File: src/rtl/branch_predict_ctrl.sv
// ---------------------------------------------------------------------------
// branch_predict_ctrl
//
// Dynamic branch predictor and misprediction-recovery controller for the
// 5-stage MIPS pipeline. A bimodal table of 2-bit saturating counters is
// looked up with the decode-stage PC to give a taken/not-taken prediction.
// The predicted branch is remembered while it travels from D into E; when E
// resolves it, the actual outcome is compared with the remembered prediction
// to steer the branch mux, request a flush, train the table and bump the
// statistics counters.
//
// Ports:
//   clk         pipeline clock
//   rst_n       asynchronous active-low reset
//   stallD      D->E pipeline register held this cycle
//   branchD     instruction in D is a conditional branch
//   pcD         PC of the instruction in D
//   resolveE    branch in E resolves this cycle
//   takenE      actual outcome of the E-stage branch (valid with resolveE)
//   stat_clr    synchronous clear of both statistics counters
//   brbitD      prediction for the D-stage instruction (1 = taken)
//   predtakenD  redirect fetch to the predicted target
//   brmuxsel    0 = no override, 1 = recover to target, 2 = recover to PC+4
//   flush       kill the wrong-path instructions in F and D
//   br_count    number of resolved branches (saturating)
//   mis_count   number of mispredicted branches (saturating)
// ---------------------------------------------------------------------------
module branch_predict_ctrl #(
    parameter int IDX_W = 4,
    parameter int PC_W  = 32,
    parameter int CNT_W = 16
) (
    input  logic             clk,
    input  logic             rst_n,
    input  logic             stallD,
    input  logic             branchD,
    input  logic [PC_W-1:0]  pcD,
    input  logic             resolveE,
    input  logic             takenE,
    input  logic             stat_clr,
    output logic             brbitD,
    output logic             predtakenD,
    output logic [1:0]       brmuxsel,
    output logic             flush,
    output logic [CNT_W-1:0] br_count,
    output logic [CNT_W-1:0] mis_count
);

    localparam int ENTRIES = 2 ** IDX_W;

    typedef enum logic {
        IDLE = 1'b0,
        PEND = 1'b1
    } pendState_t;

    pendState_t       state;
    pendState_t       stateNext;
    logic [1:0]       predTable [ENTRIES];
    logic [IDX_W-1:0] lookupIdx;
    logic [IDX_W-1:0] pendIdx;
    logic             pendPred;
    logic             res;
    logic             mis;
    logic             capture;
    logic             unusedPcBits;

    // Instructions are word aligned, so the two low PC bits never vary; the
    // table is indexed by the word address bits just above them. The bits
    // outside that window are folded into a dummy signal so they are visibly
    // consumed.
    assign lookupIdx    = pcD[IDX_W+1:2];
    assign unusedPcBits = ^{pcD[PC_W-1:IDX_W+2], pcD[1:0]};

    // Lookup, resolution and next-state logic. A resolveE without a pending
    // branch is a stray and is ignored completely. On a mispredict the
    // instruction sitting in D is on the wrong path, so it must neither
    // redirect fetch nor be captured as the next pending branch. The lookup
    // deliberately reads the table before this cycle's training write, even
    // when both touch the same entry. A resolution always consumes the
    // pending entry, even in a stalled cycle; otherwise a stall holds it.
    always_comb begin
        stateNext  = state;
        brbitD     = predTable[lookupIdx][1];
        res        = resolveE & (state == PEND);
        mis        = res & (takenE != pendPred);
        flush      = mis;
        brmuxsel   = 2'd0;
        predtakenD = branchD & brbitD & ~mis;
        capture    = ~stallD & branchD & ~mis;

        if (mis) begin
            brmuxsel = takenE ? 2'd1 : 2'd2;
        end

        if (capture) begin
            stateNext = PEND;
        end else if (res || !stallD) begin
            stateNext = IDLE;
        end
    end

    // Pending-branch register: the state bit says whether a predicted branch
    // is in flight, and its table index and prediction are latched only when
    // a new branch is captured so they stay stable across stalls.
    always_ff @(posedge clk or negedge rst_n) begin
        if (!rst_n) begin
            state    <= IDLE;
            pendIdx  <= '0;
            pendPred <= 1'b0;
        end else begin
            state <= stateNext;
            if (capture) begin
                pendIdx  <= lookupIdx;
                pendPred <= brbitD;
            end
        end
    end

    // Table training: move the resolved entry one step toward the actual
    // outcome, sticking at strongly-taken / strongly-not-taken. Reset puts
    // every entry at weakly not-taken so a cold branch falls through.
    always_ff @(posedge clk or negedge rst_n) begin
        if (!rst_n) begin
            for (int i = 0; i < ENTRIES; i++) begin
                predTable[i] <= 2'b01;
            end
        end else if (res) begin
            if (takenE && predTable[pendIdx] != 2'b11) begin
                predTable[pendIdx] <= predTable[pendIdx] + 2'd1;
            end else if (!takenE && predTable[pendIdx] != 2'b00) begin
                predTable[pendIdx] <= predTable[pendIdx] - 2'd1;
            end
        end
    end

    // Statistics: count every real resolution and every mispredict, holding
    // at all-ones rather than wrapping. A clear wins over a same-cycle count.
    always_ff @(posedge clk or negedge rst_n) begin
        if (!rst_n) begin
            br_count  <= '0;
            mis_count <= '0;
        end else if (stat_clr) begin
            br_count  <= '0;
            mis_count <= '0;
        end else begin
            if (res && br_count != '1) begin
                br_count <= br_count + CNT_W'(1);
            end
            if (mis && mis_count != '1) begin
                mis_count <= mis_count + CNT_W'(1);
            end
        end
    end

endmodule

File: config.mk
export PLATFORM = asap7
export DESIGN_NAME = branch_predict_ctrl
export DESIGN_NICKNAME = d
export VERILOG_FILES = /design/src/rtl/branch_predict_ctrl.sv
export SDC_FILE = /design/constraint.sdc
export NUM_CORES = 1
export LEC_CHECK = 0
export BUFFER_PORTS_ARGS = -buffer_cell BUFx4_ASAP7_75t_R
export CORE_MARGIN = 1.2
export CORE_UTILIZATION = 45
export CORNER = TC
export DETAILED_ROUTE_END_ITERATION = 10
export PLACE_DENSITY = 0.67
export SETUP_SLACK_MARGIN = 50.0
export SLEW_MARGIN = 0
export SYNTH_ARGS = -nofsm -noshare
export SYNTH_HDL_FRONTEND = slang
export SYNTH_SLANG_ARGS = --single-unit
export TNS_END_PERCENT = 10
File: constraint.sdc
# times in ps, capacitances in fF
create_clock -name clk -period 520 [get_ports clk]
set_clock_uncertainty 5 [all_clocks]
set_input_delay 26 -clock clk [delete_from_list [all_inputs] [get_ports clk]]
set_output_delay 26 -clock clk [all_outputs]
set_load 1 [all_outputs]
-- After elaboration in Yosys (flattened, before gate mapping)
Index checks and enable logic that the tools add are counted.
- register bits after elaboration: 70
- output and inout bits: 37
- word-level logic and storage cells: 76
- equality and inequality tests: 4
- muxes and demuxes: 20
- $lt $le $gt $ge: 3
- $add $sub $neg: 4
- reductions and logical operators: 14
- bitwise operators: 10
- operator list (cell ; count):
    32-bit bitwise mux ; 2
    16-bit 2-to-1 mux ; 4
    32-bit 2-to-1 mux ; 2
    16-bit by 1-bit adder with 16-bit output (second input constant) ; 2
    16-bit inequality test (second input constant) ; 2
    2-bit binary-select mux with 4-bit select ; 2
    2-bit 2-to-1 mux ; 7
    5-bit greater-or-equal comparator (second input constant) ; 2
    4-bit NOT with 5-bit output ; 2
    2-bit nonzero test ; 5
    2-bit demux with 4-bit select ; 1
    1-bit bitwise AND ; 6
    1-bit logical AND ; 5
    5-bit by 1-bit less-than comparator with 1-bit output (second input constant) ; 1
    2-bit by 1-bit adder with 2-bit output (second input constant) ; 1
    1-bit zero test ; 2
    1-bit 2-to-1 mux ; 2
    2-bit inequality test (second input constant) ; 1
    1-bit NOT ; 2
    2-bit AND reduction ; 1
    2-bit by 1-bit subtractor with 2-bit output (second input constant) ; 1
    1-bit logical OR ; 1
    1-bit inequality test ; 1

-- Depth between registers and ports, before layout
Gate-level depths: netlist of run 1.
- depth after elaboration: 8
- gate-level depth with buffers: 11
- mapped depth without buffers: 7

-- Worst setup path before layout of run 1
No wires, ideal clock.
- path kind: register to register
- from: register pendIdx[1]
- to: register predTable[9] in the netlist's numbering
- path slack: 147.7 ps
- buffers on the path: 4
- arrival: 346.0 ps
- clock period less this slack: 372.3 ps
- stages on the path, launching flop included: 11
- cells stage by stage: DFFASRHQNx1 -> BUFx6f -> BUFx3 -> OA211x2 -> OA33x2 -> AND3x2 -> OR2x2 -> BUFx6f -> BUFx4f -> AOI22x1 -> AO221x1
- word-level cells in the longest chain between the ends: 8
- ends and longest elaborated chain (item ; RTL line ; RTL):
    start: declaration ; 60 ; logic [IDX_W-1:0] pendIdx;
    start signal: assignment ; 113 ; pendIdx <= lookupIdx;
    4-bit NOT with 5-bit output (implied by the code) (*) ; -- ;
    2-bit binary-select mux with 4-bit select (tied with other cells) ; -- ;
    2-bit 2-to-1 mux (implied by the code) or 1-bit logical AND (tied branches) ; -- ;
    2-bit 2-to-1 mux, on equally long branches ; -- ;
    2-bit by 1-bit subtractor with 2-bit output (tied with other cells) ; 131 ; predTable[pendIdx] <= predTable[pendIdx] - 2'd1;
    32-bit bitwise mux (tied with other cells) ; 131 ;
    32-bit 2-to-1 mux or 2-bit nonzero test (tied branches) ; -- ;
    32-bit 2-to-1 mux or 2-bit AND reduction (tied branches) ; -- ;
    end signal: indexed assignment ; 129 ; predTable[pendIdx] <= predTable[pendIdx] + 2'd1;
    end signal: indexed assignment ; 131 ;
    end: declaration ; 58 ; logic [1:0] predTable [ENTRIES];
Mark *: on every way between the ends. The rest lies on a longest branch, timed or not. The select of a mux whose other input is x is not followed.
A chain may end at the register's enable or synchronous reset.

-- Worst setup path in the final report of run 1
- from: register pendIdx[1]
- to: register predTable[30] in the netlist's numbering
Same word-level chain as after synthesis.

==> results of run 1 <==
==> path summary, 6_finish.rpt <==
| path | startpoint | end | slack [ps] | depth (start not counted) |
|---|---|---|---|---|
| setup reg to reg | pendIdx[1] | predTable[30] | 82 | 9 |
| hold / removal | rst_n | predTable[19] | -0.7 | 2 |
| min in group clk | pcD[3] | pendIdx[1] | 6 | 3 |
| setup / recovery | pendIdx[1] | predTable[30] | 82 | 9 |
| max in group asynchronous | rst_n | predTable[4] | 406 | 2 |
| hold reg to reg | br_count[15] | br_count[15] | 57 | 1 |
==> metrics by stage <==
stage               utilization, %  hold WS, ps
finish                        53.8       -0.701
CTS                           53.7       0.0831
global route                  53.8         1.23
detailed placement            52.1         47.5
floorplan                        -        -5.67
global placement              52.1         47.8
==> registers in the layout (all words and copies together) (netlist names) <==
name       count
br_count      16
pendIdx        4
mis_count     16
state          1
pendPred       1
predTable     32
==> logic make-up after synthesis <==
kind of cell / synth area share, %
compound gates: 20.7
xor+xnor: 3.97
buf+inv: 8.91
flops: 40.6
other cells: 0.0668
simple gates: 25.8
==> final cells by class <==
| cell class | instances | area, um2 |
|---|---|---|
| Fill cell | 765 | 65.8 |
| Tie cell | 70 | 3.06 |
| Multi-Input combinational cell | 307 | 33.0 |
| Clock inverter | 1 | 0.0875 |
| Sequential cell | 70 | 26.5 |
| Tap cell | 88 | 2.57 |
| Clock buffer | 15 | 1.85 |
| Timing Repair Buffer | 60 | 6.08 |
| Inverter | 78 | 3.41 |
==> worst max-delay path: cells and delay by family (launching register included) <==
| family | cells | cell delay (ps) |
|---|---|---|
| DFF | 1 | 61 |
| buffers and inverters | 2 | 76 |
| and+or+nand+nor | 4 | 170 |
| AOI/OAI and AO/OA | 3 | 92 |
==> cell usage after synthesis <==
cell type	n
TIEHIx1	1
AO32x1	1
NAND2x1	34
AND2x4	1
AND4x1	9
BUFx6f	4
BUFx4f	2
OA33x2	1
AO221x1	20
OA211x2	20
OR5x1	2
XOR2x2	1
BUFx2	16
BUFx3	5
OR2x2	11
OR3x1	20
AND3x2	1
OA22x2	1
DFFASRHQNx1	70
AND2x2	34
XNOR2x1	2
NAND3x1	1
AOI221x1	1
OA21x2	17
NOR3x1	1
AND3x1	46
NOR2x1	14
OR4x1	12
AOI21x1	1
AO21x1	10
XNOR2x2	13
INVx1	78
OAI21x1	6
AO222x2	12
AOI22x1	15
==> repair_timing <==
item	in CTS	in global routing
endpoints found under the setup margin	0	0
endpoints found under the hold margin	56	2
hold buffers	4	2
resized for setup	0	0
==> power by group through the flow <==
stage               registers (W)  logic (W)  clock network (W)
finish                   0.000173   0.000214           0.000124
floorplan                0.000174   0.000190                  0
CTS                      0.000173   0.000212           0.000125
detailed placement       0.000176   0.000211                  0
global route             0.000174   0.000222           0.000131
global placement         0.000176   0.000209                  0
==> metal layers <==
| metal | part of all wire [%] | up-vias |
|---|---|---|
| M3 | 51 | 330 |
| M6 | 0 | 0 |
| M2 | 37 | 2818 |
| M1 | - | 1840 |
| M4 | 9.6 | 45 |
| M7 | 0 | - |
| M5 | 2.5 | 0 |
==> summary.txt, run 1 <==
Global route
  – M2 Use GR: roughly a fifth
  – GR Util M4: 2.67%
  – M3 usage: between 10% and 20%
  – First-pass GRT wire length: 2.32 mm
  – Total GRT Usage: 8.65%
  – Gr ovfl total: 0
  – Busiest grt layer: M2
  – Vias in the first global route: 4608
  – Largest net degree at the start of global routing: between 70 and 80

Pwr
  – Worst-case vdd ir drop: roughly 0.0016 V
  – Sequential power share: between 30% and 40%
  – Tot Pwr: between 0.0005 and 0.0006 W
  – Pwr dens: between 6000 and 7000 mW/mm2
  – Clock network power share: 24.2%
  – Net switching share of the total power: 39.2%
  – LEAKAGE: around 60 nW
  – Internal: 0.000310 W
  – Net Sw Power: 0.000200 W
  – Gate power share: around two fifths

Floorplanning
  – Die Y: around 14 um
  – Area of the core: around 140 um2
  – # IOs: 76
  – # rows: 44
  – Die ar.: 209 um2
  – Initial core utilization: between 40% and 50%
  – Die width: around 14 um

STA
  – WHS: -0.701 ps
  – Setup slack after layout: slightly above 80 ps
  – Period minus WS final: between 400 and 500 ps
  – Worst Max-Slew Pin Slew: 199 ps
  – Final setup fails: 0
  – Unrepaired setup endpoints after global routing: false
  – Slew Viols, Final: 0
  – Final hold viol count: 1
  – Max Freq: 2280 MHz
  – Period utilisation layout: 84.3%
  – Normalized max-slew margin: between 30% and 40%
  – Setup TNS: 0 ps

Worst hold path
  – Worst min-delay path class: in2async

Routing
  – M2 Wirelength: 537 um
  – Initial DRC count: 150
  – M3 Wirelength: between 700 and 800 um
  – Via-to-Cell Ratio: roughly 7.3
  – Final wirelength: about 1.5 mm
  – Remaining antenna violation count: 0
  – Drt pass-1 iters: 4
  – DR vias: around 5000
  – Routed WL per cell: 2.12 um
  – Drt drc: 0
  – M4 routed WL: approximately 140 um

Synthesis
  – Seq cells post-synth: 70
  – Yosys warnings: 1
  – Area leader, netlist: DFFASRHQNx1
  – Yosys top cell area share: approximately two fifths
  – Cell variety after synth: 35
  – Ranking of synthesized cells by area: DFFASRHQNx1, AND3x1, INVx1
  – Mapped Cells: between 400 and 500
  – Synth Area per Inst: between 0.1 and 0.15 um2
  – Post-synthesis sequential area ratio: just over 40%
  – Post-Syn Area: ~65 um2

Placed design
  – Hpwl dp: between 1 and 1.5 mm
  – RePlAce Congestion: roughly 0.57
  – Cell area after placement: between 70 and 80 um2
  – Pre-CTS setup slack: approximately 95 ps
  – Placed Cells: 667
  – # port buffers: 47

Setup path
  – CP max-delay cell: NAND2x1
  – CP arrival: approximately 480 ps
  – Critical path, cell by cell: BUFx6f > NAND2x1 > OA211x2 > OR4x1 > AND4x1 > NAND2x1 > BUFx6f > AO221x1 > OA21x2
  – Worst setup path class: reg2reg
  – Crit end category: register
  – Required @ worst endpoint: between 500 and 600 ps
  – Max FO, Critical Path: 32
  – Worst Setup Start Kind: register
  – Max stage delay on crit path: 69 ps

Finish
  – Commonest non-fill, non-tap cells in the layout: INVx1, DFFASRHQNx1, TIEHIx1, BUFx4, AND3x1
  – Diodes inserted: 0
  – Nets@finish: 635
  – Post-route cell area: 76.6 um2
  – Area Growth Syn to Fin: 17.1%
  – Post-Layout Cell Count: 689
  – Fraction of layout cells with a size suffix above 1: 31.3%
  – Most common cell after layout, fill and taps aside: INVx1

Clocking
  – H-tree depth: 3
  – Post-CTS Setup Inserts: 0
  – Clock Latency Late Sink: 64 ps
  – CTS tree: built
  – Sink Count: 70
  – Total CTS buffers: 9
  – Clk buf depth: 2
  – Clock transition at path regs: ~22 ps
  – CTS root buf: BUFx4

Outcome
  – Failing checks: negative hold slack
  – Outcome: finished, violations left

Job
  – Max Cap Violations: 0
No activity file was read; power rests on OpenSTA's default activity.
==> run 2: changes to the inputs <==
--- a/config.mk
+++ b/config.mk
@@ -5,6 +5,7 @@
 export SDC_FILE = /design/constraint.sdc
 export NUM_CORES = 1
 export LEC_CHECK = 0
+export ABC_AREA = 1
 export BUFFER_PORTS_ARGS = -buffer_cell BUFx4_ASAP7_75t_R
 export CORE_MARGIN = 1.2
 export CORE_UTILIZATION = 45
==> constraint.sdc (replaced) <==
# times in ps, capacitances in fF
create_clock -name clk -period 410 [get_ports clk]
set_clock_uncertainty 5 [all_clocks]
set_input_delay 20.5 -clock clk [delete_from_list [all_inputs] [get_ports clk]]
set_output_delay 20.5 -clock clk [all_outputs]
set_load 1 [all_outputs]
==> run 2 against run 1 <==
Via count up 2.5%; clock power up 5%; the flow now finishes without violations; first-iteration DRC count down 7.3%; final cell count up 17%; highest routed layer unchanged; worst hold slack better by 5.3 ps; global-route usage down 0.62 points; sequential cell count unchanged; utilization up 3.0 points; synthesized cell count up 15%; critical endpoint is now predTable[1]; non-clock buffer count up 37.
==> summary.txt, run 2 <==
Outcome
  – Outcome: complete, no violations

Setup path
  – Max stage delay on crit path: between 60 and 70 ps
  – Max FO, Critical Path: 16
  – Crit end category: register
  – Worst setup path class: reg2reg
  – Worst Setup Start Kind: register
  – Reg2Reg Depth: 12
  – CP arrival: ~400 ps
  – Critical path, cell by cell: BUFx10 > NAND2x2 > BUFx3 > OAI21x1 > NOR3x1 > NOR2x1 > NAND2x1 > AOI21x1 > OAI21x1 > BUFx10 > OAI21x1 > OAI21x1
  – Required @ worst endpoint: roughly 450 ps
  – RR Endpoint: predTable[1]
  – R2r startpoint: pendIdx[0]
  – CP max-delay cell: DFFASRHQNx1
  – Most used cell, CP: OAI21x1
  – R2r setup slk: 53 ps

Synthesis
  – Simple-gate share of the synthesized area: between 20% and 30%
  – Synth cell count leaders: INVx1, OAI21x1, NOR2x1, DFFASRHQNx1, NAND2x1
  – Yosys top cell area share: 37.5%
  – Mapped Cells: around 560
  – Yosys warnings: 1
  – Ranking of synthesized cells by area: DFFASRHQNx1, OAI21x1, NOR2x1
  – Cell variety after synth: 29
  – Ys async rst share: 100%
  – Post-Syn Area: between 70 and 80 um2
  – Post-synthesis compound-gate area fraction: 24.9%
  – XOR/XNOR share of the synthesized area: 0.453%
  – Synth Area per Inst: ~0.13 um2
  – Area leader, netlist: DFFASRHQNx1
  – Adder-Cell Fraction of Synth Area: 0%
  – Largest family of logic cells by synthesized area: simple AND/OR/NAND/NOR gates
  – Post-synthesis sequential area ratio: 37.5%
  – Ys flop type: DFFASRHQNx1
  – Most numerous cell in the Yosys netlist: INVx1
  – Seq cells post-synth: 70

Finish
  – Nets@finish: roughly 760
  – Post-route cell area: between 80 and 90 um2
  – Diodes inserted: 0
  – Fraction of layout cells with a size suffix above 1: 24.2%
  – Most common cell after layout, fill and taps aside: INVx1
  – Area Growth Syn to Fin: 21.7%
  – Max reg flops: 32
  – Largest regs: predTable: 32 flops, br_count: 16 flops, mis_count: 16 flops
  – Largest register by flop count: predTable
  – Commonest non-fill, non-tap cells in the layout: INVx1, OAI21x1, NOR2x1, DFFASRHQNx1, TIEHIx1

Clocking
  – Sink Count: 70
  – Total CTS buffers: 9
  – Clock transition at path regs: 21 ps
  – H-tree depth: 3
  – Clock Latency Late Sink: roughly 64 ps
  – Clk buf depth: 2
  – CTS tree: built
  – CTS root buf: BUFx4

Floorplanning
  – Die ar.: 223 um2
  – Die Y: roughly 15 um
  – Initial core utilization: 46.7%
  – # IOs: 76
  – # rows: between 40 and 50
  – Area of the core: 152 um2
  – Die width: about 15 um

Pwr
  – LEAKAGE: 65.6 nW
  – Worst-case vdd ir drop: roughly 0.0018 V
  – Pwr dens: about 7200 mW/mm2

Routing
  – Initial DRC count: ~140
  – Drt drc: 0
  – Drt pass-1 iters: 4
  – Remaining antenna violation count: 0
  – DR vias: roughly 5200
  – Via-to-Cell Ratio: roughly 6.4
  – Routed WL per cell: approximately 1.8 um
  – Final wirelength: approximately 1.5 mm

Global route
  – Gr ovfl total: 0
  – Largest net degree at the start of global routing: 68
  – Total GRT Usage: under 10%
  – First-pass GRT wire length: between 2 and 2.5 mm
  – Vias in the first global route: 4844

STA
  – Final hold viol count: 0
  – WHS: 4.63 ps
  – Final setup fails: 0
  – Period minus WS final: around 360 ps
  – Normalized max-slew margin: 40.2%
  – Slew Viols, Final: 0
  – Max Freq: between 2000 and 3000 MHz
  – Period utilisation layout: roughly 87%
  – Worst Max-Slew Pin Slew: 191 ps
  – Unrepaired setup endpoints after global routing: true
  – Setup TNS: 0 ps

Placed design
  – Cell area after placement: about 80 um2
  – # port buffers: 47
  – RePlAce Congestion: around 0.56
  – Hpwl dp: 1.03 mm

Worst hold path
  – WHS Endpoint: pendIdx[1]
  – Hold depth: 3
  – Worst min-delay path class: in2reg
  – Min-delay src: pcD[3]

Job
  – Max Cap Violations: 0
[run 2: cell count changes in the layout (fill, tap and decap cells not counted), sizes merged, moves of 15 or more]
cell,delta
AOI21,+24
INV,+34
NOR2,+60
NAND2,+20
AOI22,-15
BUF,+35
OA211,-20
AND3,-29
AO21,+25
OAI21,+79
AO221,-20
[run 2: worst max-delay path: cells and delay by family, from the launching register on]
family / cells / cell delay (ps)
AOI/OAI and AO/OA: 5 / 75
DFF: 1 / 63
buffers and inverters: 3 / 91
and+or+nand+nor: 4 / 85
[run 2: worst max-delay path by stage]
stage,startpoint,endpoint
6_report,pendIdx[0],predTable[1]
5_1_grt,pendIdx[0],predTable[1]
4_1_cts,pendIdx[1],predTable[26]
3_5_place_dp,pendIdx[0],predTable[27]
3_3_place_gp,pendIdx[0],predTable[9]
2_1_floorplan,pendIdx[0],predTable[30]
[run 2: routing by layer]
metal / GRT usage [%] / up-vias / routed length, um
M1: - / 1999 / -
M2: 19.2 / 2849 / 590
M3: 15.8 / 256 / 722
M4: 1.92 / 55 / 105
M5: 2.18 / 0 / 41
M6: 0 / 0 / 0
M7: 0 / - / 0
[run 2: logic make-up after synthesis]
group / after synthesis
other cells: 1
xor+xnor: 2
simple gates: 194
buf+inv: 130
compound gates: 160
flops: 70
[run 2: repair_timing]
action                                  CTS  global route
endpoints found under the setup margin   32            32
hold buffers                             16             0
hold endpoints to repair                 70             0
setup buffers                             8            15
gates resized for setup                  10             8
pin swaps                                 2             5
cloned                                    1             2
[run 2: layout make-up]
type                            instances  area [um2]
Clock buffer                           13        1.41
Clock inverter                          1      0.0729
Fill cell                             822        65.5
Inverter                              111        5.07
Multi-Input combinational cell        356        37.4
Sequential cell                        70        26.5
Tap cell                               90        2.62
Tie cell                               70        3.06
Timing Repair Buffer                   97        9.78
Timing Repair inverter                  1      0.0875
[run 2: where the power goes]
group	switching (W)	internal [W]	total, W
logic	0.000179	0.000103	0.000282
registers	0.0000293	0.000182	0.000212
clock network	0.0000685	0.0000614	0.000130
[run 2: metrics by stage]
| stage | util (%) | total power (W) | instances | setup WS (ps) |
|---|---|---|---|---|
| global placement | 53.0 | 0.000462 | 753 | 22.5 |
| floorplan | - | 0.000433 | 626 | 42.8 |
| detailed placement | 53.0 | 0.000466 | 753 | 20.7 |
| finish | 56.8 | 0.000624 | 809 | 53.0 |
| CTS | 55.6 | 0.000611 | 792 | 51.1 |
| global route | 56.8 | 0.000651 | 809 | 37.7 |
